This design was run with a modified .lib file in place of the original IHP SG13G2 PDK's. Gate delays, capacitances and power were changed (see the excerpt below), so these are not the results of the original IHP SG13G2. The PDK's .lef, .gds and wire RC files are unchanged.

[src/rtl/mux4way_pkg.sv]
// Shared types and helpers for the 4-way round-robin collector.
// Build option: MUX4WAY_FIXED_PRIO_EN selects fixed priority arbitration.
package mux4way_pkg;

    localparam int CH_NUM = 4;
    localparam int SEL_W  = 2;

    typedef enum logic {
        EMPTY = 1'b0,
        FULL  = 1'b1
    } out_state_e;

    function automatic logic [SEL_W-1:0] rr_next(
        input logic [SEL_W-1:0] idx
    );
        return idx + 1'b1;
    endfunction

endpackage

[src/rtl/rr_arbiter4.sv]
// Combinational 4-request arbiter searching from ptr upward, mod 4.
// With MUX4WAY_FIXED_PRIO_EN the search always starts at channel 0.
module rr_arbiter4
    import mux4way_pkg::*;
(
    input  logic [CH_NUM-1:0] req,
    input  logic [SEL_W-1:0]  ptr,
    output logic [CH_NUM-1:0] gnt,
    output logic [SEL_W-1:0]  gnt_idx
);

    logic [SEL_W-1:0] base;
    logic [SEL_W-1:0] idx;
    logic             found;

`ifdef MUX4WAY_FIXED_PRIO_EN
    logic unused_ptr;
    assign unused_ptr = ^ptr;
    assign base = '0;
`else
    assign base = ptr;
`endif

    always_comb begin
        gnt     = '0;
        gnt_idx = '0;
        found   = 1'b0;
        idx     = '0;
        for (int k = 0; k < CH_NUM; k++) begin
            idx = base + SEL_W'(k);
            if (!found && req[idx]) begin
                gnt[idx] = 1'b1;
                gnt_idx  = idx;
                found    = 1'b1;
            end
        end
    end

endmodule

[src/rtl/mux4way_rr.sv]
// Four-channel collector with a registered output beat tagged by source.
// Build option: MUX4WAY_FIXED_PRIO_EN drops the pointer for fixed priority.
module mux4way_rr
    import mux4way_pkg::*;
#(
    parameter int WIDTH = 4
) (
    input  logic                    clk,
    input  logic                    rst_n,
    input  logic [CH_NUM-1:0]       in_valid,
    output logic [CH_NUM-1:0]       in_ready,
    input  logic [CH_NUM*WIDTH-1:0] in_data,
    output logic                    out_valid,
    input  logic                    out_ready,
    output logic [WIDTH-1:0]        out_data,
    output logic [SEL_W-1:0]        out_sel
);

    out_state_e state_q;
    out_state_e state_d;

    logic [CH_NUM-1:0] gnt;
    logic [SEL_W-1:0]  gnt_idx;
    logic [SEL_W-1:0]  ptr;
    logic              load;
    logic              xfer;

    rr_arbiter4 u_arb (
        .req     (in_valid),
        .ptr     (ptr),
        .gnt     (gnt),
        .gnt_idx (gnt_idx)
    );

    assign out_valid = (state_q == FULL);
    assign load      = !out_valid || out_ready;
    assign in_ready  = (rst_n && load) ? gnt : '0;
    assign xfer      = |(in_valid & in_ready);

    always_comb begin
        state_d = state_q;
        if (xfer) begin
            state_d = FULL;
        end else if (out_ready) begin
            state_d = EMPTY;
        end
    end

    always_ff @(posedge clk) begin
        if (!rst_n) begin
            state_q <= EMPTY;
        end else begin
            state_q <= state_d;
        end
    end

    always_ff @(posedge clk) begin
        if (!rst_n) begin
            out_data <= '0;
            out_sel  <= '0;
        end else if (xfer) begin
            out_data <= in_data[gnt_idx*WIDTH +: WIDTH];
            out_sel  <= gnt_idx;
        end
    end

`ifdef MUX4WAY_FIXED_PRIO_EN
    assign ptr = '0;
`else
    // Pointer moves only on a transfer so idle cycles keep fairness.
    always_ff @(posedge clk) begin
        if (!rst_n) begin
            ptr <= '0;
        end else if (xfer) begin
            ptr <= rr_next(gnt_idx);
        end
    end
`endif

endmodule
[config.mk]
export PLATFORM = ihp-sg13g2
export DESIGN_NAME = mux4way_rr
export DESIGN_NICKNAME = d
export VERILOG_FILES = /design/src/rtl/mux4way_pkg.sv /design/src/rtl/rr_arbiter4.sv /design/src/rtl/mux4way_rr.sv
export SDC_FILE = /design/constraint.sdc
export NUM_CORES = 1
export LEC_CHECK = 0
export BUFFER_PORTS_ARGS = -buffer_cell sg13g2_buf_2
export CAP_MARGIN = 0
export CORE_AREA = 18 18 81 84
export DETAILED_ROUTE_END_ITERATION = 10
export DIE_AREA = 0 0 99 102
export LIB_FILES = /design/modified/sg13g2_stdcell_typ_1p20V_25C.lib
export PLACE_DENSITY = 0.61
export SLEW_MARGIN = 20
export SYNTH_ARGS = -nofsm -noshare
export SYNTH_HDL_FRONTEND = slang
export SYNTH_SLANG_ARGS = --single-unit
export TNS_END_PERCENT = 100
[constraint.sdc]
create_clock -name clk -period 1.7 [get_ports clk]
set_clock_uncertainty 0.05 [all_clocks]
set_input_delay 0.51 -clock clk [delete_from_list [all_inputs] [get_ports clk]]
set_output_delay 0.51 -clock clk [all_outputs]
set_load 0.1 [all_outputs]
[ihp-sg13g2_excerpts/config.mk]
# Excerpt of ihp-sg13g2/config.mk
# The design's config.mk overrides what is set with ?=.
export DONT_USE_CELLS += \
sg13g2_lgcp_1 \
sg13g2_sighold \
sg13g2_slgcp_1 \
sg13g2_dfrbp_2
export MIN_ROUTING_LAYER    ?= Metal2
export MAX_ROUTING_LAYER    ?= Metal5
[ihp-sg13g2_excerpts/tech.lef]
# Excerpt of ihp-sg13g2/lef/sg13g2_tech.lef
LAYER Metal2
  TYPE ROUTING ;
  DIRECTION VERTICAL ;
  PITCH 0.48 ;
  WIDTH 0.20 ;
END Metal2
LAYER Metal3
  TYPE ROUTING ;
  DIRECTION HORIZONTAL ;
  PITCH 0.42 ;
  WIDTH 0.20 ;
END Metal3
LAYER Metal4
  TYPE ROUTING ;
  DIRECTION VERTICAL ;
  PITCH 0.48 ;
  WIDTH 0.20 ;
END Metal4
LAYER Metal5
  TYPE ROUTING ;
  DIRECTION HORIZONTAL ;
  PITCH 0.42 ;
  WIDTH 0.20 ;
END Metal5
# Excerpt of ihp-sg13g2/lef/sg13g2_stdcell.lef
SITE CoreSite
  CLASS CORE ;
  SIZE 0.48 BY 3.78 ;
END CoreSite
[ihp-sg13g2_excerpts/setRC.tcl]
# Excerpt of ihp-sg13g2/setRC.tcl
# Resistance in kohm and capacitance in pF, per um of wire. Final timing uses extracted values instead.
set_layer_rc -layer Metal2 -resistance 2.53519E-03 -capacitance 1.69121E-04
set_layer_rc -layer Metal3 -resistance 1.54329E-03 -capacitance 1.82832E-04
set_layer_rc -layer Metal4 -resistance 6.31424E-04 -capacitance 1.66454E-04
set_layer_rc -layer Metal5 -resistance 6.84051E-04 -capacitance 8.57431E-05
set_wire_rc -signal -resistance 2.07259E-03 -capacitance 1.73072E-04
set_wire_rc -clock -resistance 2.48603E-03 -capacitance 1.44812E-04
[ihp-sg13g2_excerpts/modified/cells.lib]
/* Modified .lib (not the original IHP SG13G2 values) */
/* An excerpt, not the whole library; the values are the modified ones that the flow read. It holds,
   for a selection of cell families, the type with the most instances after synthesis of the first
   run. It also covers part of the worst setup path after layout of the first run. Some of that
   path's arcs have their delay table, with only the index points near the path's slews and loads.
   Where several tables fit an arc's edges, the slowest sets its delay; tables that set no delay on
   this path are left out. Further tables are examples, with their first few index points only.
   Everything else is left out. */
/* /design/modified/sg13g2_stdcell_typ_1p20V_25C.lib (modified) */
library (sg13g2_stdcell_typ_1p20V_25C) {
  delay_model : table_lookup;
  capacitive_load_unit (1,pf);
  leakage_power_unit : "1pW";
  time_unit : "1ns";
  voltage_unit : "1V";
  input_threshold_pct_fall : 50;
  input_threshold_pct_rise : 50;
  nom_voltage : 1.2;
  output_threshold_pct_fall : 50;
  output_threshold_pct_rise : 50;
  slew_lower_threshold_pct_fall : 20;
  slew_lower_threshold_pct_rise : 20;
  slew_upper_threshold_pct_fall : 80;
  slew_upper_threshold_pct_rise : 80;
  power_lut_template (POWER_7x7ds1) {
    variable_1 : input_transition_time;
    variable_2 : total_output_net_capacitance;
  }
  lu_table_template (TIMING_DELAY_7x7ds1) {
    variable_1 : input_net_transition;
    variable_2 : total_output_net_capacitance;
  }
  power_lut_template (passive_POWER_7x1ds1) {
    variable_1 : input_transition_time;
  }
  cell (sg13g2_a21oi_1) {
    area : 9.072;
    cell_leakage_power : 164.847;
    pin (Y) {
      direction : "output";
      function : "!((A1*A2)+B1)";
      internal_power () {
        related_pin : "B1";
        rise_power (POWER_7x7ds1) {
          index_1 ("0.0186, 0.0966, 0.174");
          index_2 ("0.001, 0.0234");
          values ( \
            "0.00211659, 0.00253889", \
            "0.00206049, 0.00230401", \
            "0.00220583, 0.00223176" \
          );
        }
      }
    }
    pin (A1) {
      direction : "input";
      capacitance : 0.00310434;
      rise_capacitance : 0.0030755;
      fall_capacitance : 0.00313318;
    }
    pin (A2) {
      direction : "input";
      capacitance : 0.00314097;
      rise_capacitance : 0.00318869;
      fall_capacitance : 0.00309325;
    }
    pin (B1) {
      direction : "input";
      capacitance : 0.00296464;
      rise_capacitance : 0.00303726;
      fall_capacitance : 0.00289202;
    }
  }
  cell (sg13g2_a22oi_1) {
    area : 10.8486;
    pin (Y) {
      direction : "output";
      function : "!((A1*A2)+(B1*B2))";
      timing () {
        related_pin : "A1";
        timing_sense : negative_unate;
        timing_type : combinational;
        when : "(A2 * B1)";
        cell_fall (TIMING_DELAY_7x7ds1) {
          index_1 ("0.0186, 0.0966, 0.174");
          index_2 ("0.001, 0.0234");
          values ( \
            "0.0618394, 0.194141", \
            "0.10576, 0.252576", \
            "0.134089, 0.304575" \
          );
        }
      }
    }
    pin (A1) {
      direction : "input";
      capacitance : 0.00319672;
      rise_capacitance : 0.00317299;
      fall_capacitance : 0.00322045;
    }
    pin (A2) {
      direction : "input";
      capacitance : 0.00318856;
      rise_capacitance : 0.00324147;
      fall_capacitance : 0.00313566;
    }
    pin (B1) {
      direction : "input";
      capacitance : 0.00312901;
      rise_capacitance : 0.0032703;
      fall_capacitance : 0.00298772;
    }
    pin (B2) {
      direction : "input";
      capacitance : 0.00310585;
      rise_capacitance : 0.00317115;
      fall_capacitance : 0.00304056;
    }
  }
  cell (sg13g2_and2_1) {
    area : 9.072;
    cell_leakage_power : 225.68;
    pin (X) {
      direction : "output";
      function : "(A*B)";
      timing () {
        related_pin : "A";
        timing_sense : positive_unate;
        timing_type : combinational;
        cell_rise (TIMING_DELAY_7x7ds1) {
          index_1 ("0.0186, 0.0966, 0.174");
          index_2 ("0.001, 0.0234, 0.039");
          values ( \
            "0.0709383, 0.144538, 0.1913", \
            "0.105381, 0.180022, 0.226703", \
            "0.127984, 0.203509, 0.250431" \
          );
        }
      }
    }
    pin (A) {
      direction : "input";
      capacitance : 0.0032799;
      rise_capacitance : 0.00328224;
      fall_capacitance : 0.00327755;
    }
    pin (B) {
      direction : "input";
      capacitance : 0.00327159;
      rise_capacitance : 0.00334045;
      fall_capacitance : 0.00320273;
    }
  }
  cell (sg13g2_buf_4) {
    area : 14.5152;
    cell_leakage_power : 404.825;
    pin (X) {
      direction : "output";
      function : "A";
    }
    pin (A) {
      direction : "input";
      capacitance : 0.00566429;
      rise_capacitance : 0.00590458;
      fall_capacitance : 0.00542402;
    }
  }
  cell (sg13g2_buf_8) {
    area : 23.5872;
    pin (X) {
      direction : "output";
      function : "A";
      timing () {
        related_pin : "A";
        timing_sense : positive_unate;
        timing_type : combinational;
        cell_rise (TIMING_DELAY_7x7ds1) {
          index_1 ("0.0966, 0.174, 0.3294");
          index_2 ("0.001, 0.1872");
          values ( \
            "0.0908681, 0.162664", \
            "0.114728, 0.188428", \
            "0.149229, 0.227258" \
          );
        }
      }
    }
    pin (A) {
      direction : "input";
      capacitance : 0.0131056;
      rise_capacitance : 0.0133245;
      fall_capacitance : 0.0128868;
    }
  }
  cell (sg13g2_dfrbpq_1) {
    area : 48.9888;
    cell_leakage_power : 617.724;
    pin (Q) {
      direction : "output";
      function : "IQ";
      timing () {
        related_pin : "CLK";
        timing_sense : non_unate;
        timing_type : rising_edge;
        cell_rise (TIMING_DELAY_7x7ds1) {
          index_1 ("0.0186, 0.0966, 0.174");
          index_2 ("0.001, 0.0234, 0.039");
          values ( \
            "0.132865, 0.188323, 0.225141", \
            "0.164801, 0.220747, 0.257664", \
            "0.186619, 0.242462, 0.27937" \
          );
        }
      }
    }
    pin (CLK) {
      direction : "input";
      capacitance : 0.00340671;
      rise_capacitance : 0.0036523;
      fall_capacitance : 0.00312018;
      internal_power () {
        rise_power (passive_POWER_7x1ds1) {
          index_1 ("0.0186, 0.0966");
          values ( \
            "0.0156865, 0.0151379" \
          );
        }
      }
    }
    pin (D) {
      direction : "input";
      capacitance : 0.00174613;
      rise_capacitance : 0.00173372;
      fall_capacitance : 0.00175856;
    }
    pin (RESET_B) {
      direction : "input";
      capacitance : 0.00625659;
      rise_capacitance : 0.00626881;
      fall_capacitance : 0.00624641;
    }
    ff (IQ,IQN) {
      clear : "RESET_B'";
      clocked_on : "CLK";
      next_state : "D";
    }
  }
  cell (sg13g2_inv_1) {
    area : 5.4432;
    cell_leakage_power : 69.9336;
    pin (Y) {
      direction : "output";
      function : "!(A)";
      timing () {
        related_pin : "A";
        timing_sense : negative_unate;
        timing_type : combinational;
        cell_rise (TIMING_DELAY_7x7ds1) {
          index_1 ("0.0186, 0.0966, 0.174");
          index_2 ("0.001, 0.0234, 0.039");
          values ( \
            "0.0263228, 0.108668, 0.164015", \
            "0.0509868, 0.163045, 0.220598", \
            "0.0633079, 0.206118, 0.270383" \
          );
        }
      }
    }
    pin (A) {
      direction : "input";
      capacitance : 0.00430117;
      rise_capacitance : 0.0043788;
      fall_capacitance : 0.00422357;
    }
  }
  cell (sg13g2_mux2_1) {
    area : 18.144;
    cell_leakage_power : 322.704;
    pin (X) {
      direction : "output";
      function : "(!S*A0)+(S*A1)";
      timing () {
        related_pin : "A0";
        timing_sense : positive_unate;
        timing_type : combinational;
        cell_rise (TIMING_DELAY_7x7ds1) {
          index_1 ("0.0186, 0.0966, 0.174");
          index_2 ("0.001, 0.0234, 0.039");
          values ( \
            "0.0668757, 0.126655, 0.16423", \
            "0.0969375, 0.156998, 0.194655", \
            "0.117394, 0.178211, 0.215989" \
          );
        }
      }
      internal_power () {
        related_pin : "S";
        rise_power (POWER_7x7ds1) {
          index_1 ("0.0186, 0.0966, 0.174");
          index_2 ("0.001, 0.0234, 0.039");
          values ( \
            "0.0137059, 0.0142806, 0.0143222", \
            "0.013568, 0.0141136, 0.0142017", \
            "0.0135209, 0.0139595, 0.0140526" \
          );
        }
      }
    }
    pin (A0) {
      direction : "input";
      capacitance : 0.00367033;
      rise_capacitance : 0.00372637;
      fall_capacitance : 0.00361427;
    }
    pin (A1) {
      direction : "input";
      capacitance : 0.00380769;
      rise_capacitance : 0.00386351;
      fall_capacitance : 0.00375186;
    }
    pin (S) {
      direction : "input";
      capacitance : 0.00666641;
      rise_capacitance : 0.0067275;
      fall_capacitance : 0.00660532;
    }
  }
  cell (sg13g2_nand2b_1) {
    area : 9.072;
    cell_leakage_power : 205.789;
    pin (Y) {
      direction : "output";
      function : "!(!A_N*B)";
      timing () {
        related_pin : "A_N";
        timing_sense : positive_unate;
        timing_type : combinational;
        cell_rise (TIMING_DELAY_7x7ds1) {
          index_1 ("0.0186, 0.0966");
          index_2 ("0.001, 0.0234, 0.039");
          values ( \
            "0.0546944, 0.123441, 0.169138", \
            "0.0897132, 0.159059, 0.204953" \
          );
        }
      }
    }
    pin (A_N) {
      direction : "input";
      capacitance : 0.00295968;
      rise_capacitance : 0.00299917;
      fall_capacitance : 0.00292018;
    }
    pin (B) {
      direction : "input";
      capacitance : 0.00399349;
      rise_capacitance : 0.0041497;
      fall_capacitance : 0.00383729;
    }
  }
  cell (sg13g2_nor3_1) {
    area : 9.072;
    cell_leakage_power : 149.282;
    pin (Y) {
      direction : "output";
      function : "!(A+B+C)";
    }
    pin (A) {
      direction : "input";
      capacitance : 0.00364329;
      rise_capacitance : 0.00359386;
      fall_capacitance : 0.0036927;
    }
    pin (B) {
      direction : "input";
      capacitance : 0.00365693;
      rise_capacitance : 0.00364531;
      fall_capacitance : 0.00366857;
    }
    pin (C) {
      direction : "input";
      capacitance : 0.0035075;
      rise_capacitance : 0.00360118;
      fall_capacitance : 0.00341382;
    }
  }
  cell (sg13g2_nor3_2) {
    area : 16.3296;
    pin (Y) {
      direction : "output";
      function : "!(A+B+C)";
      timing () {
        related_pin : "B";
        timing_sense : negative_unate;
        timing_type : combinational;
        cell_rise (TIMING_DELAY_7x7ds1) {
          index_1 ("0.0966, 0.174, 0.3294");
          index_2 ("0.001, 0.0468, 0.078");
          values ( \
            "0.107985, 0.36117, 0.527899", \
            "0.125604, 0.392857, 0.559903", \
            "0.147399, 0.453358, 0.624492" \
          );
        }
      }
    }
    pin (A) {
      direction : "input";
      capacitance : 0.00696922;
      rise_capacitance : 0.00688963;
      fall_capacitance : 0.00704882;
    }
    pin (B) {
      direction : "input";
      capacitance : 0.00695968;
      rise_capacitance : 0.00695768;
      fall_capacitance : 0.00696166;
    }
    pin (C) {
      direction : "input";
      capacitance : 0.00674194;
      rise_capacitance : 0.00694921;
      fall_capacitance : 0.00653465;
    }
  }
  cell (sg13g2_o21ai_1) {
    area : 9.072;
    cell_leakage_power : 193.759;
    pin (Y) {
      direction : "output";
      function : "!((A1+A2)*B1)";
      timing () {
        related_pin : "B1";
        timing_sense : negative_unate;
        timing_type : combinational;
        when : "(!A1 * A2)";
        cell_rise (TIMING_DELAY_7x7ds1) {
          index_1 ("0.0186, 0.0966");
          index_2 ("0.001, 0.0234");
          values ( \
            "0.0220175, 0.0872449", \
            "0.0419933, 0.123695" \
          );
        }
      }
    }
    pin (A1) {
      direction : "input";
      capacitance : 0.00364127;
      rise_capacitance : 0.00374131;
      fall_capacitance : 0.00354123;
    }
    pin (A2) {
      direction : "input";
      capacitance : 0.00360785;
      rise_capacitance : 0.00380974;
      fall_capacitance : 0.00340595;
    }
    pin (B1) {
      direction : "input";
      capacitance : 0.0034664;
      rise_capacitance : 0.00356359;
      fall_capacitance : 0.00336921;
    }
  }
  cell (sg13g2_or2_1) {
    area : 9.072;
    cell_leakage_power : 97.6607;
    pin (X) {
      direction : "output";
      function : "(A+B)";
      timing () {
        related_pin : "A";
        timing_sense : positive_unate;
        timing_type : combinational;
        cell_fall (TIMING_DELAY_7x7ds1) {
          index_1 ("0.0186, 0.0966, 0.174");
          index_2 ("0.001, 0.0234");
          values ( \
            "0.11591, 0.19672", \
            "0.15261, 0.234448", \
            "0.178244, 0.262185" \
          );
        }
      }
    }
    pin (A) {
      direction : "input";
      capacitance : 0.00259219;
      rise_capacitance : 0.00258227;
      fall_capacitance : 0.0026021;
    }
    pin (B) {
      direction : "input";
      capacitance : 0.00241198;
      rise_capacitance : 0.00246641;
      fall_capacitance : 0.00235753;
    }
  }
  cell (sg13g2_tiehi) {
    area : 7.2576;
    cell_leakage_power : 78.3892;
    pin (L_HI) {
      direction : "output";
      function : "1";
    }
  }
}
The following results are with the modified .lib, not the original.
Use of the excerpt's cells after synthesis of the first run.
Cells by type: dfrbpq_1 (count 9, area of all instances 440.9 µm²); a21oi_1 (count 6, area of all instances 54.4 µm²); and2_1 (count 6, area of all instances 54.4 µm²); o21ai_1 (count 6, area of all instances 54.4 µm²); mux2_1 (count 5, area of all instances 90.7 µm²); inv_1 (count 4, area of all instances 21.8 µm²); nand2b_1 (count 3, area of all instances 27.2 µm²); nor3_1 (count 3, area of all instances 27.2 µm²); buf_4 (count 2, area of all instances 29.0 µm²); a22oi_1 (count 2, area of all instances 21.7 µm²); or2_1 (count 2, area of all instances 18.1 µm²); tiehi (count 1, area of all instances 7.3 µm²); other types (11) (count 21, area of all instances 332.0 µm²); total (count 70, area of all instances 1179.3 µm²).

Cell delays on the worst setup path of the routed design of the first run. With extracted wires. A load is pins plus wire; the timer also models wire resistance, so a delay can differ from the table's value at that load.

Kind: input -> output. Arrival at the input port: 0.5100 ns.

Arc by arc: buf_16 (arc A to X, transitions fall to fall, wire delay to the input 0.0004 ns, input transition 0.0007 ns, load 0.0093 pF, arc delay 0.0544 ns); or2_1 (arc A to X, transitions fall to fall, wire delay to the input 0.0001 ns, input transition 0.0167 ns, load 0.0096 pF, arc delay 0.1462 ns); o21ai_1 (arc B1 to Y, transitions fall to rise, wire delay to the input 0.0001 ns, input transition 0.0572 ns, load 0.0072 pF, arc delay 0.0522 ns); a22oi_1 (arc A1 to Y, transitions rise to fall, wire delay to the input 0.0001 ns, input transition 0.0894 ns, load 0.0089 pF, arc delay 0.1529 ns); nor3_2 (arc B to Y, transitions fall to rise, wire delay to the input 0.0001 ns, input transition 0.1156 ns, load 0.0153 pF, arc delay 0.1923 ns); buf_8 (arc A to X, transitions rise to rise, wire delay to the input 0.0002 ns, input transition 0.1696 ns, load 0.1021 pF, arc delay 0.1524 ns).

Arrival time: 1.2628 ns. Required time: 1.1400 ns. Path slack: -0.1228 ns.

The following results are with the modified .lib, not the original.
==> results of run 1 <==
layer usage:
| layer | routed length [um] | track usage [%] | vias to the layer above | share of wire [%] |
|---|---|---|---|---|
| Metal5 | 0 | 0 | - | 0 |
| Metal4 | 81 | 0 | 0 | 2.4 |
| Metal3 | 1521 | 7.246 | 14 | 45 |
| Metal2 | 1806 | 12.04 | 319 | 53 |
| Metal1 | - | - | 414 | - |
layout make-up:
type / count / area (um^2) / area share, %
clock buffer: 4 / 34.47 / 1.656
inverter: 6 / 48.99 / 2.354
multi-input combinational: 52 / 709.4 / 34.09
sequential: 9 / 440.9 / 21.19
tie: 9 / 65.32 / 3.139
timing repair buffer: 67 / 782.0 / 37.58
sequential cells by signal, summed over array words and instances, names as in the netlist:
signal     count
out_data       4
out_sel        2
ptr            2
out_valid      1
power groups by stage:
stage,sequential (mW),combinational [mW],clock [mW]
final,0.460,0.311,0.105
after global routing,0.461,0.329,0.118
after CTS,0.459,0.294,0.108
after detailed placement,0.466,0.274,0
after global placement,0.466,0.271,0
after floorplan,0.530,0.136,0
cells by family after synthesis:
group | share of synthesized area [%]
buffers and inverters | 6.462
AND/OR/NAND/NOR | 19.08
flip-flops | 37.39
AO/OA/AOI/OAI | 15.84
other | 0.6154
multiplexers | 20.62
critical path: stages:
cell and delay, ps:
sg13g2_buf_16 50, sg13g2_or2_1 150, sg13g2_o21ai_1 50, sg13g2_a22oi_1 150, sg13g2_nor3_2 190, sg13g2_buf_8 150
how the worst max path moves through the flow:
stage | start | endpoint | slack [ps] | depth (start not counted)
final | in_valid[3] | in_ready[2] | -120 | 6
after CTS | in_valid[0] | in_ready[2] | -100 | 6
after global placement | in_valid[2] | in_ready[0] | -140 | 6
after floorplan | in_valid[3] | in_ready[2] | -310 | 4
after global routing | in_valid[3] | in_ready[2] | -170 | 6
after detailed placement | in_valid[2] | in_ready[0] | -170 | 6
through the flow:
| step | total power [mW] | hold WS [ps] | cells |
|---|---|---|---|
| after CTS | 0.8613 | 293.2 | 142 |
| after detailed placement | 0.7399 | 280.0 | 129 |
| final | 0.8760 | 292.2 | 147 |
| after floorplan | 0.6657 | 342.2 | 78 |
| after global placement | 0.7368 | 270.1 | 129 |
| after global routing | 0.9092 | 327.6 | 147 |
cells in the final DEF (no fill, tap or decap), types with 3 or more instances in the layout:
cell,Yosys,layout
sg13g2_dfrbpq_1,9,9
sg13g2_and2_1,6,6
sg13g2_a21oi_2,0,3
sg13g2_nor2_2,1,3
sg13g2_inv_1,4,3
sg13g2_tiehi,1,9
sg13g2_buf_1,0,27
sg13g2_a21oi_1,6,3
sg13g2_nor3_2,0,3
sg13g2_buf_2,0,32
sg13g2_buf_8,0,7
sg13g2_mux4_1,4,4
sg13g2_buf_16,0,3
sg13g2_a221oi_1,3,3
sg13g2_mux2_1,5,5
sg13g2_o21ai_1,6,6
timing repair:
action	CTS	global route
endpoints found under the setup margin	4	5
setup buffers	9	5
cloned	0	0
gates resized for setup	13	14
pin swaps	7	8
==> impl_metrics.yaml, run 1 <==
power_and_ir_drop:
  power.net_switching_uw: 234.4
  power_frac_comb_pct: 35.5
  ir_worst_vdd_v: 0.001628
  power.density_nw_per_um2: 420.9
  clkPwrFrac_pct: 11.9
  p_leak_nw: 180.4
  switching_share_pct: 26.76
  power.internal_uw: 641.4
  register_share_of_total_power_pct: 52.6
floorplan:
  fp.dieArea_um2: 10100
  tap-cell-count: 0
  core_region_area_um2: 4010
  design.portCount: 34
  placementRows: 17
  floorplan.initialDensity_pct: 29.41
  die_h_um: 102
  die_w_um: 99
status:
  violations: "setup timing"
  result_of_the_run: "complete, but fails checks"
timing:
  fin_ws_ps: -122.8
  min_period_ps: 1823
  final-max-slew-violation-count: 0
  hold_violations: 0
  max_slew_margin_pct: 90.60
  timing.final.setup_violations: 4
  rsz0062_at_grt: "true"
  tightest_slew_ps: 235.8
  finalSetupTns_ps: -285.1
  post-route-period-util_pct: 107.2
  fanout_violations: 0
  max_clock_freq_ghz: 0.5486
worst_hold_path:
  hold_path_depth: 2
  timing.hold.worst_endpoint: "out_sel[0]"
  startpoint_of_the_tightest_hold_check_path: "out_sel[0]"
  holdCritPathClass: "register to register"
global_route:
  groute.usage.overall_pct: 4.704
  grt_overflow_total: 0
  grt_pass1_wl_mm: 5.148
  antenna_found_initial: 0
  grt_pass1_vias: 785
  maximum_number_of_pins_on_one_net_before_global_route_repair: 9
layout:
  post_route_cells_drive_above_1_share_pct: 40.14
  design_area_um2: 2081
  fin_nets: 171
  antennaDiodeCount: 0
  final_core_util_pct: 51.90
  area_growth_pct: 76.46
  nFillCells: 240
clock_network:
  cts.root.buffer_cell: "sg13g2_buf_2"
  cts_tree: "done"
  cts_sinks: 9
  cts_inserted_buffers: 3
  cts-root-to-sink-buffers: 2
  cts_hold_buf: 0
  cts.clk_slew.worst_paths_ps: 60
  clkLatencyLatePin_ps: 170
  htree_num_levels: 1
synth:
  synth_area_per_cell_um2: 16.85
  synth.most_common_cell: "sg13g2_dfrbpq_1"
  yosysTopAreaCellShare_pct: 37.39
  synth-seq-cells: 9
  post_synth_inst_count: 70
  synth_top_cell_by_area: "sg13g2_dfrbpq_1"
  post_synth_main_area_contributors: "sg13g2_dfrbpq_1 37%, sg13g2_mux4_1 13%, sg13g2_mux2_1 7.7%"
  yosys-top-cells-count: "9 x sg13g2_dfrbpq_1, 6 x sg13g2_a21oi_1, 6 x sg13g2_and2_1, 6 x sg13g2_o21ai_1, 5 x sg13g2_mux2_1"
  synth_seq_area_share_pct: 37.39
  post_synth_instance_area_um2: 1179
  netlist-cell-type-count: 23
  synth-main-ff-cell: "sg13g2_dfrbpq_1"
  synth_warnings: 1
drt:
  detail_route.wl_per_cell_um: 23.19
  route.detailed.drc: 0
  detail_route.iter0.violations: 43
  first_pass_iters: 4
  viasPerCell: 5.082
  detail-route-antenna-nets: 0
  vias: 747
  route.final.wire_length_mm: 3.409
worst_setup_path:
  arrival_ps: 1260
  worstRegToRegCells: 14
  critical_path.max_fanout: 2
  crit_path_start_kind: "input pin"
  reg2reg_slack_ps: 120
  critPathKind: "input pin to output port"
  worst_r2r_endpoint: "ptr[1]"
  crit_required_ps: 1140
  timing.rr.start: "ptr[1]"
  worstSetupEndpointType: "output port"
placement:
  io_buffers: 33
  gp_congestion: 0.5048
  pre_cts_ws_ps: -168.9
  post_dp_cell_area_um2: 1696
  hpwlAfterDp_mm: 2.579
job:
  maxCapViolCount: 0
Power figures use the tool's default switching activity.
==> inputs of run 2 (changes only) <==
==> constraint.sdc (replaced) <==
create_clock -name clk -period 1.9 [get_ports clk]
set_clock_uncertainty 0.05 [all_clocks]
set_input_delay 0.57 -clock clk [delete_from_list [all_inputs] [get_ports clk]]
set_output_delay 0.57 -clock clk [all_outputs]
set_load 0.1 [all_outputs]
The following results are with the modified .lib, not the original.
==> impl_metrics.yaml, run 2 (synthesis results as in run 1) <==
timing:
  max_clock_freq_ghz: 0.5223
  post-route-period-util_pct: 100.8
  worst_hold_slack_ps: 286.3
  hold_violations: 0
  rsz0062_at_grt: "true"
  final-max-slew-violation-count: 0
  fin_ws_ps: -14.58
  timing.final.setup_violations: 1
  max_slew_margin_pct: 88.16
  fanout_violations: 0
  min_period_ps: 1915
  tightest_slew_ps: 297.0
worst_setup_path:
  critical_path.max_fanout: 3
  arrival_ps: 1290
  critPathKind: "input pin to output port"
  worstSetupEndpointType: "output port"
  worstRegToRegCells: 7
  worst_r2r_endpoint: "out_data[2]"
  crit_path_start_kind: "input pin"
  reg2reg_slack_ps: 510
  crit_required_ps: 1280
  timing.rr.start: "ptr[1]"
floorplan:
  core_region_area_um2: 4010
  die_h_um: 102
  design.portCount: 34
  tap-cell-count: 0
  fp.dieArea_um2: 10100
  die_w_um: 99
  placementRows: 17
  floorplan.initialDensity_pct: 29.41
placement:
  io_buffers: 33
  gp_congestion: 0.5391
  post-place-cells: 121
  hpwlAfterDp_mm: 2.409
drt:
  first_pass_iters: 4
  detail_route.wl_per_cell_um: 22.98
  detail-route-antenna-nets: 0
  route.final.wire_length_mm: 2.896
  viasPerCell: 5.183
  detail_route.iter0.violations: 39
  vias: 653
  route.detailed.drc: 0
layout:
  fin_nets: 150
  max_flop_register: "out_data"
  post_route_cells_drive_above_1_share_pct: 37.30
  layout_common_cells: "32 x sg13g2_buf_2, 12 x sg13g2_buf_1, 9 x sg13g2_dfrbpq_1, 9 x sg13g2_tiehi"
  multiInputGateArea_um2: 684.0
  area_growth_pct: 51.85
  antennaDiodeCount: 0
  largestRegisters: "out_data x4, out_sel x2, ptr x2"
  mostFrequentLayoutCell: "sg13g2_buf_2"
  largest_register_ffs: 4
  post_layout_nonfiller_instances: 126
  sequential_cell_area_um2: 440.9
  nFillCells: 254
status:
  violations: "setup timing"
  result_of_the_run: "complete, but fails checks"
clock_network:
  cts_inserted_buffers: 3
  cts.clk_slew.worst_paths_ps: 60
  cts_hold_buf: 0
  cts_tree: "done"
  cts_sinks: 9
  cts.root.buffer_cell: "sg13g2_buf_2"
  htree_num_levels: 1
  clkLatencyLatePin_ps: 170
  cts-root-to-sink-buffers: 2
global_route:
  grt_overflow_total: 0
  maximum_number_of_pins_on_one_net_before_global_route_repair: 9
  grt_pass1_wl_mm: 4.485
  groute.usage.overall_pct: 4.120
  grt_pass1_vias: 682
  antenna_found_initial: 0
power_and_ir_drop:
  register_share_of_total_power_pct: 54.1
  power.internal_uw: 554.4
  clkPwrFrac_pct: 12.6
  switching_share_pct: 26.78
  p_leak_nw: 199.2
  power.density_nw_per_um2: 423.0
  power.net_switching_uw: 202.9
  total_power_uw: 757.5
  ir_worst_vdd_v: 0.003365
  power_frac_comb_pct: 33.3
job:
  maxCapViolCount: 0
worst_hold_path:
  timing.hold.worst_endpoint: "out_sel[0]"
  hold_path_depth: 2
  holdCritPathClass: "register to register"
  startpoint_of_the_tightest_hold_check_path: "out_sel[0]"
-- run 2: changes by cell type in the layout (fill, tap and decap cells not counted) --
cell / delta
sg13g2_nand2b_2: -1
sg13g2_a21oi_1: +3
sg13g2_nand2b_1: +1
sg13g2_buf_8: -4
sg13g2_inv_1: +1
sg13g2_nor2_1: +1
sg13g2_a21oi_2: -3
sg13g2_buf_4: -1
sg13g2_buf_1: -15
sg13g2_nor2_2: -1
sg13g2_inv_2: -1
sg13g2_buf_16: -1
-- run 2: how the worst max path moves through the flow --
| stage | from | endpoint | slack [ps] | cells after the start |
|---|---|---|---|---|
| after floorplan | in_valid[3] | in_ready[2] | -230 | 4 |
| after global routing | in_valid[3] | in_ready[1] | -60 | 5 |
| final | in_valid[3] | in_ready[1] | -10 | 5 |
| after CTS | in_valid[0] | in_ready[1] | 0.7 | 5 |
| after global placement | in_valid[0] | in_ready[2] | -40 | 6 |
| after detailed placement | in_valid[0] | in_ready[2] | -60 | 6 |
-- run 2: power by group through the flow --
stage / Sequential, mW / Clock (mW) / Combinational [mW]
finish: 0.410 / 0.0954 / 0.252
CTS: 0.410 / 0.0977 / 0.251
floorplan: 0.474 / 0 / 0.121
global route: 0.411 / 0.109 / 0.266
global placement: 0.416 / 0 / 0.236
detailed placement: 0.417 / 0 / 0.238
-- run 2: area by class of cell --
type	count	share of cell area, %
Multi-Input combinational cell	52	38.20
Timing Repair Buffer	46	28.98
Sequential cell	9	24.62
Tie cell	9	3.647
Inverter	6	2.634
Clock buffer	4	1.925
-- run 2: critical path, cell delays in order --
cell and delay (ps):
sg13g2_buf_16 60, sg13g2_or2_1 140, sg13g2_a21o_1 200, sg13g2_nor3_2 170
sg13g2_buf_8 150
-- run 2: what timing repair did --
item	in CTS	in global routing
resized for setup	10	3
pin swaps	3	3
setup buffers	1	0
gates cloned	0	0
endpoints found under the setup margin	3	4
-- run 2: through the flow --
| stage | setup slack [ps] | util, % | TNS, ps | cell area [um^2] |
|---|---|---|---|---|
| floorplan | -228.4 | - | -571.1 | 1263 |
| global placement | -42.41 | 40.50 | -99.08 | 1624 |
| detailed placement | -63.29 | 40.50 | -153.9 | 1624 |
| CTS | 0.7478 | 43.89 | 0 | 1760 |
| global route | -61.76 | 44.66 | -90.23 | 1791 |
| finish | -14.58 | 44.66 | -14.58 | 1791 |
-- run 2: routing by layer --
layer | GRT usage, % | routed length, um | vias up
Metal3 | 5.797 | 1076 | 4
Metal1 | - | - | 367
Metal2 | 11.24 | 1811 | 282
Metal5 | 0 | 0 | -
Metal4 | 0 | 8 | 0
==> inputs of run 3 (changes only) <==
--- a/config.mk
+++ b/config.mk
@@ -10,8 +10,10 @@
 export CORE_AREA = 18 18 81 84
 export DETAILED_ROUTE_END_ITERATION = 10
 export DIE_AREA = 0 0 99 102
+export GPL_ROUTABILITY_DRIVEN = 0
 export LIB_FILES = /design/modified/sg13g2_stdcell_typ_1p20V_25C.lib
 export PLACE_DENSITY = 0.61
+export SETUP_SLACK_MARGIN = 0.02
 export SLEW_MARGIN = 20
 export SYNTH_ARGS = -nofsm -noshare
 export SYNTH_HDL_FRONTEND = slang
The following results are with the modified .lib, not the original.
==> impl_metrics.yaml, run 3 (synthesis results as in run 1) <==
status:
  result_of_the_run: "complete, but fails checks"
  violations: "setup timing"
timing:
  final-max-slew-violation-count: 0
  timing.final.setup_violations: 1
  tightest_slew_ps: 298.0
  fin_ws_ps: -13.12
  max_slew_margin_pct: 88.11
  fanout_violations: 0
  max_clock_freq_ghz: 0.5227
  post-route-period-util_pct: 100.7
  min_period_ps: 1913
  hold_violations: 0
  rsz0062_at_grt: "true"
global_route:
  grt_overflow_total: 0
  grt_pass1_wl_mm: 4.485
  maximum_number_of_pins_on_one_net_before_global_route_repair: 9
  groute.usage.overall_pct: 4.120
  antenna_found_initial: 0
  grt_pass1_vias: 682
drt:
  first_pass_iters: 4
  detail-route-antenna-nets: 0
  route.final.wire_length_mm: 2.962
  route.detailed.drc: 0
  detail_route.iter0.violations: 37
  detail_route.wl_per_cell_um: 23.32
  viasPerCell: 5.252
  vias: 667
layout:
  antennaDiodeCount: 0
  post_route_cells_drive_above_1_share_pct: 38.58
  max_flop_register: "out_data"
  layout_common_cells: "32 x sg13g2_buf_2, 12 x sg13g2_buf_1, 9 x sg13g2_dfrbpq_1, 9 x sg13g2_tiehi"
  fin_nets: 151
  area_growth_pct: 56.92
  largestRegisters: "out_data x4, out_sel x2, ptr x2"
  largest_register_ffs: 4
  mostFrequentLayoutCell: "sg13g2_buf_2"
  final_core_util_pct: 46.15
  design_area_um2: 1851
worst_setup_path:
  worst_r2r_endpoint: "out_data[2]"
  crit_required_ps: 1280
  arrival_ps: 1290
  timing.rr.start: "ptr[1]"
  worstRegToRegCells: 7
  crit_path_start_kind: "input pin"
  reg2reg_slack_ps: 510
  worstSetupStartpoint: "in_valid[3]"
  worstSetupEndpointType: "output port"
  critPathKind: "input pin to output port"
  critical_path.max_fanout: 3
placement:
  io_buffers: 33
  post_dp_cell_area_um2: 1624
  hpwlAfterDp_mm: 2.409
floorplan:
  die_h_um: 102
  design.portCount: 34
  tap-cell-count: 0
  placementRows: 17
  die_w_um: 99
  core_region_area_um2: 4010
  fp.dieArea_um2: 10100
  floorplan.initialDensity_pct: 29.41
clock_network:
  cts_tree: "done"
  cts.clk_slew.worst_paths_ps: 70
  cts_hold_buf: 0
  cts_inserted_buffers: 3
  clkLatencyLatePin_ps: 170
  cts-root-to-sink-buffers: 2
  htree_num_levels: 1
  cts.root.buffer_cell: "sg13g2_buf_2"
  cts_sinks: 9
job:
  maxCapViolCount: 0
power_and_ir_drop:
  p_leak_nw: 196.2
  power.density_nw_per_um2: 413.0
  ir_worst_vdd_v: 0.003363
worst_hold_path:
  hold_path_depth: 2
  timing.hold.worst_endpoint: "out_sel[0]"
  holdCritPathClass: "register to register"
  startpoint_of_the_tightest_hold_check_path: "out_sel[0]"
run 3: area by class of cell:
cell class	count	area (um^2)
tie	9	65.32
clock buffer	4	34.47
sequential	9	440.9
inverter	6	47.17
fill	250	2159
multi-input combinational	52	689.5
timing repair buffer	47	573.4
run 3: repair_timing:
action                                  CTS  global route
endpoints found under the setup margin    3             4
gates cloned                              0             0
pin swaps                                 3             5
gates resized for setup                  10             8
setup buffers                             1             1
run 3: report_power, final:
| group | switching, mW | internal, mW | total, mW |
|---|---|---|---|
| clock | 0.0534 | 0.0424 | 0.0959 |
| combinational | 0.139 | 0.120 | 0.258 |
| sequential | 0.0125 | 0.398 | 0.410 |
| total | 0.204 | 0.560 | 0.764 |
run 3: stage by stage:
stage          worst slack, ps  std cells  hold WS (ps)  total power, mW  setup TNS (ps)
2_1_floorplan           -228.4         78         342.2           0.5952          -571.1
3_3_place_gp            -42.41        121         271.2           0.6522          -99.08
3_5_place_dp            -63.29        121         277.3           0.6545          -153.9
4_1_cts                 0.7478        126         291.9           0.7584               0
5_1_grt                 -61.76        127         321.3           0.7924          -92.10
6_report                -13.12        127         286.1           0.7643          -13.12
run 3: worst max-delay path, cell delays in order:
cell and delay [ps]:
sg13g2_buf_16 60, sg13g2_or2_1 140, sg13g2_a21o_1 200, sg13g2_nor3_2 170, sg13g2_buf_8 150
run 3: worst max path at each step:
stage / to / slack (ps)
after global routing: in_ready[1] / -60
after CTS: in_ready[1] / 0.7
after global placement: in_ready[2] / -40
after detailed placement: in_ready[2] / -60
after floorplan: in_ready[2] / -230
final: in_ready[1] / -10
run 3: metal layers:
layer	part of all wire, %	up-vias	GRT usage, %	routed length [um]
Metal1	-	369	-	-
Metal2	62	294	11.24	1849
Metal3	37	4	5.797	1102
Metal4	0.34	0	0	10
Metal5	0	-	0	0
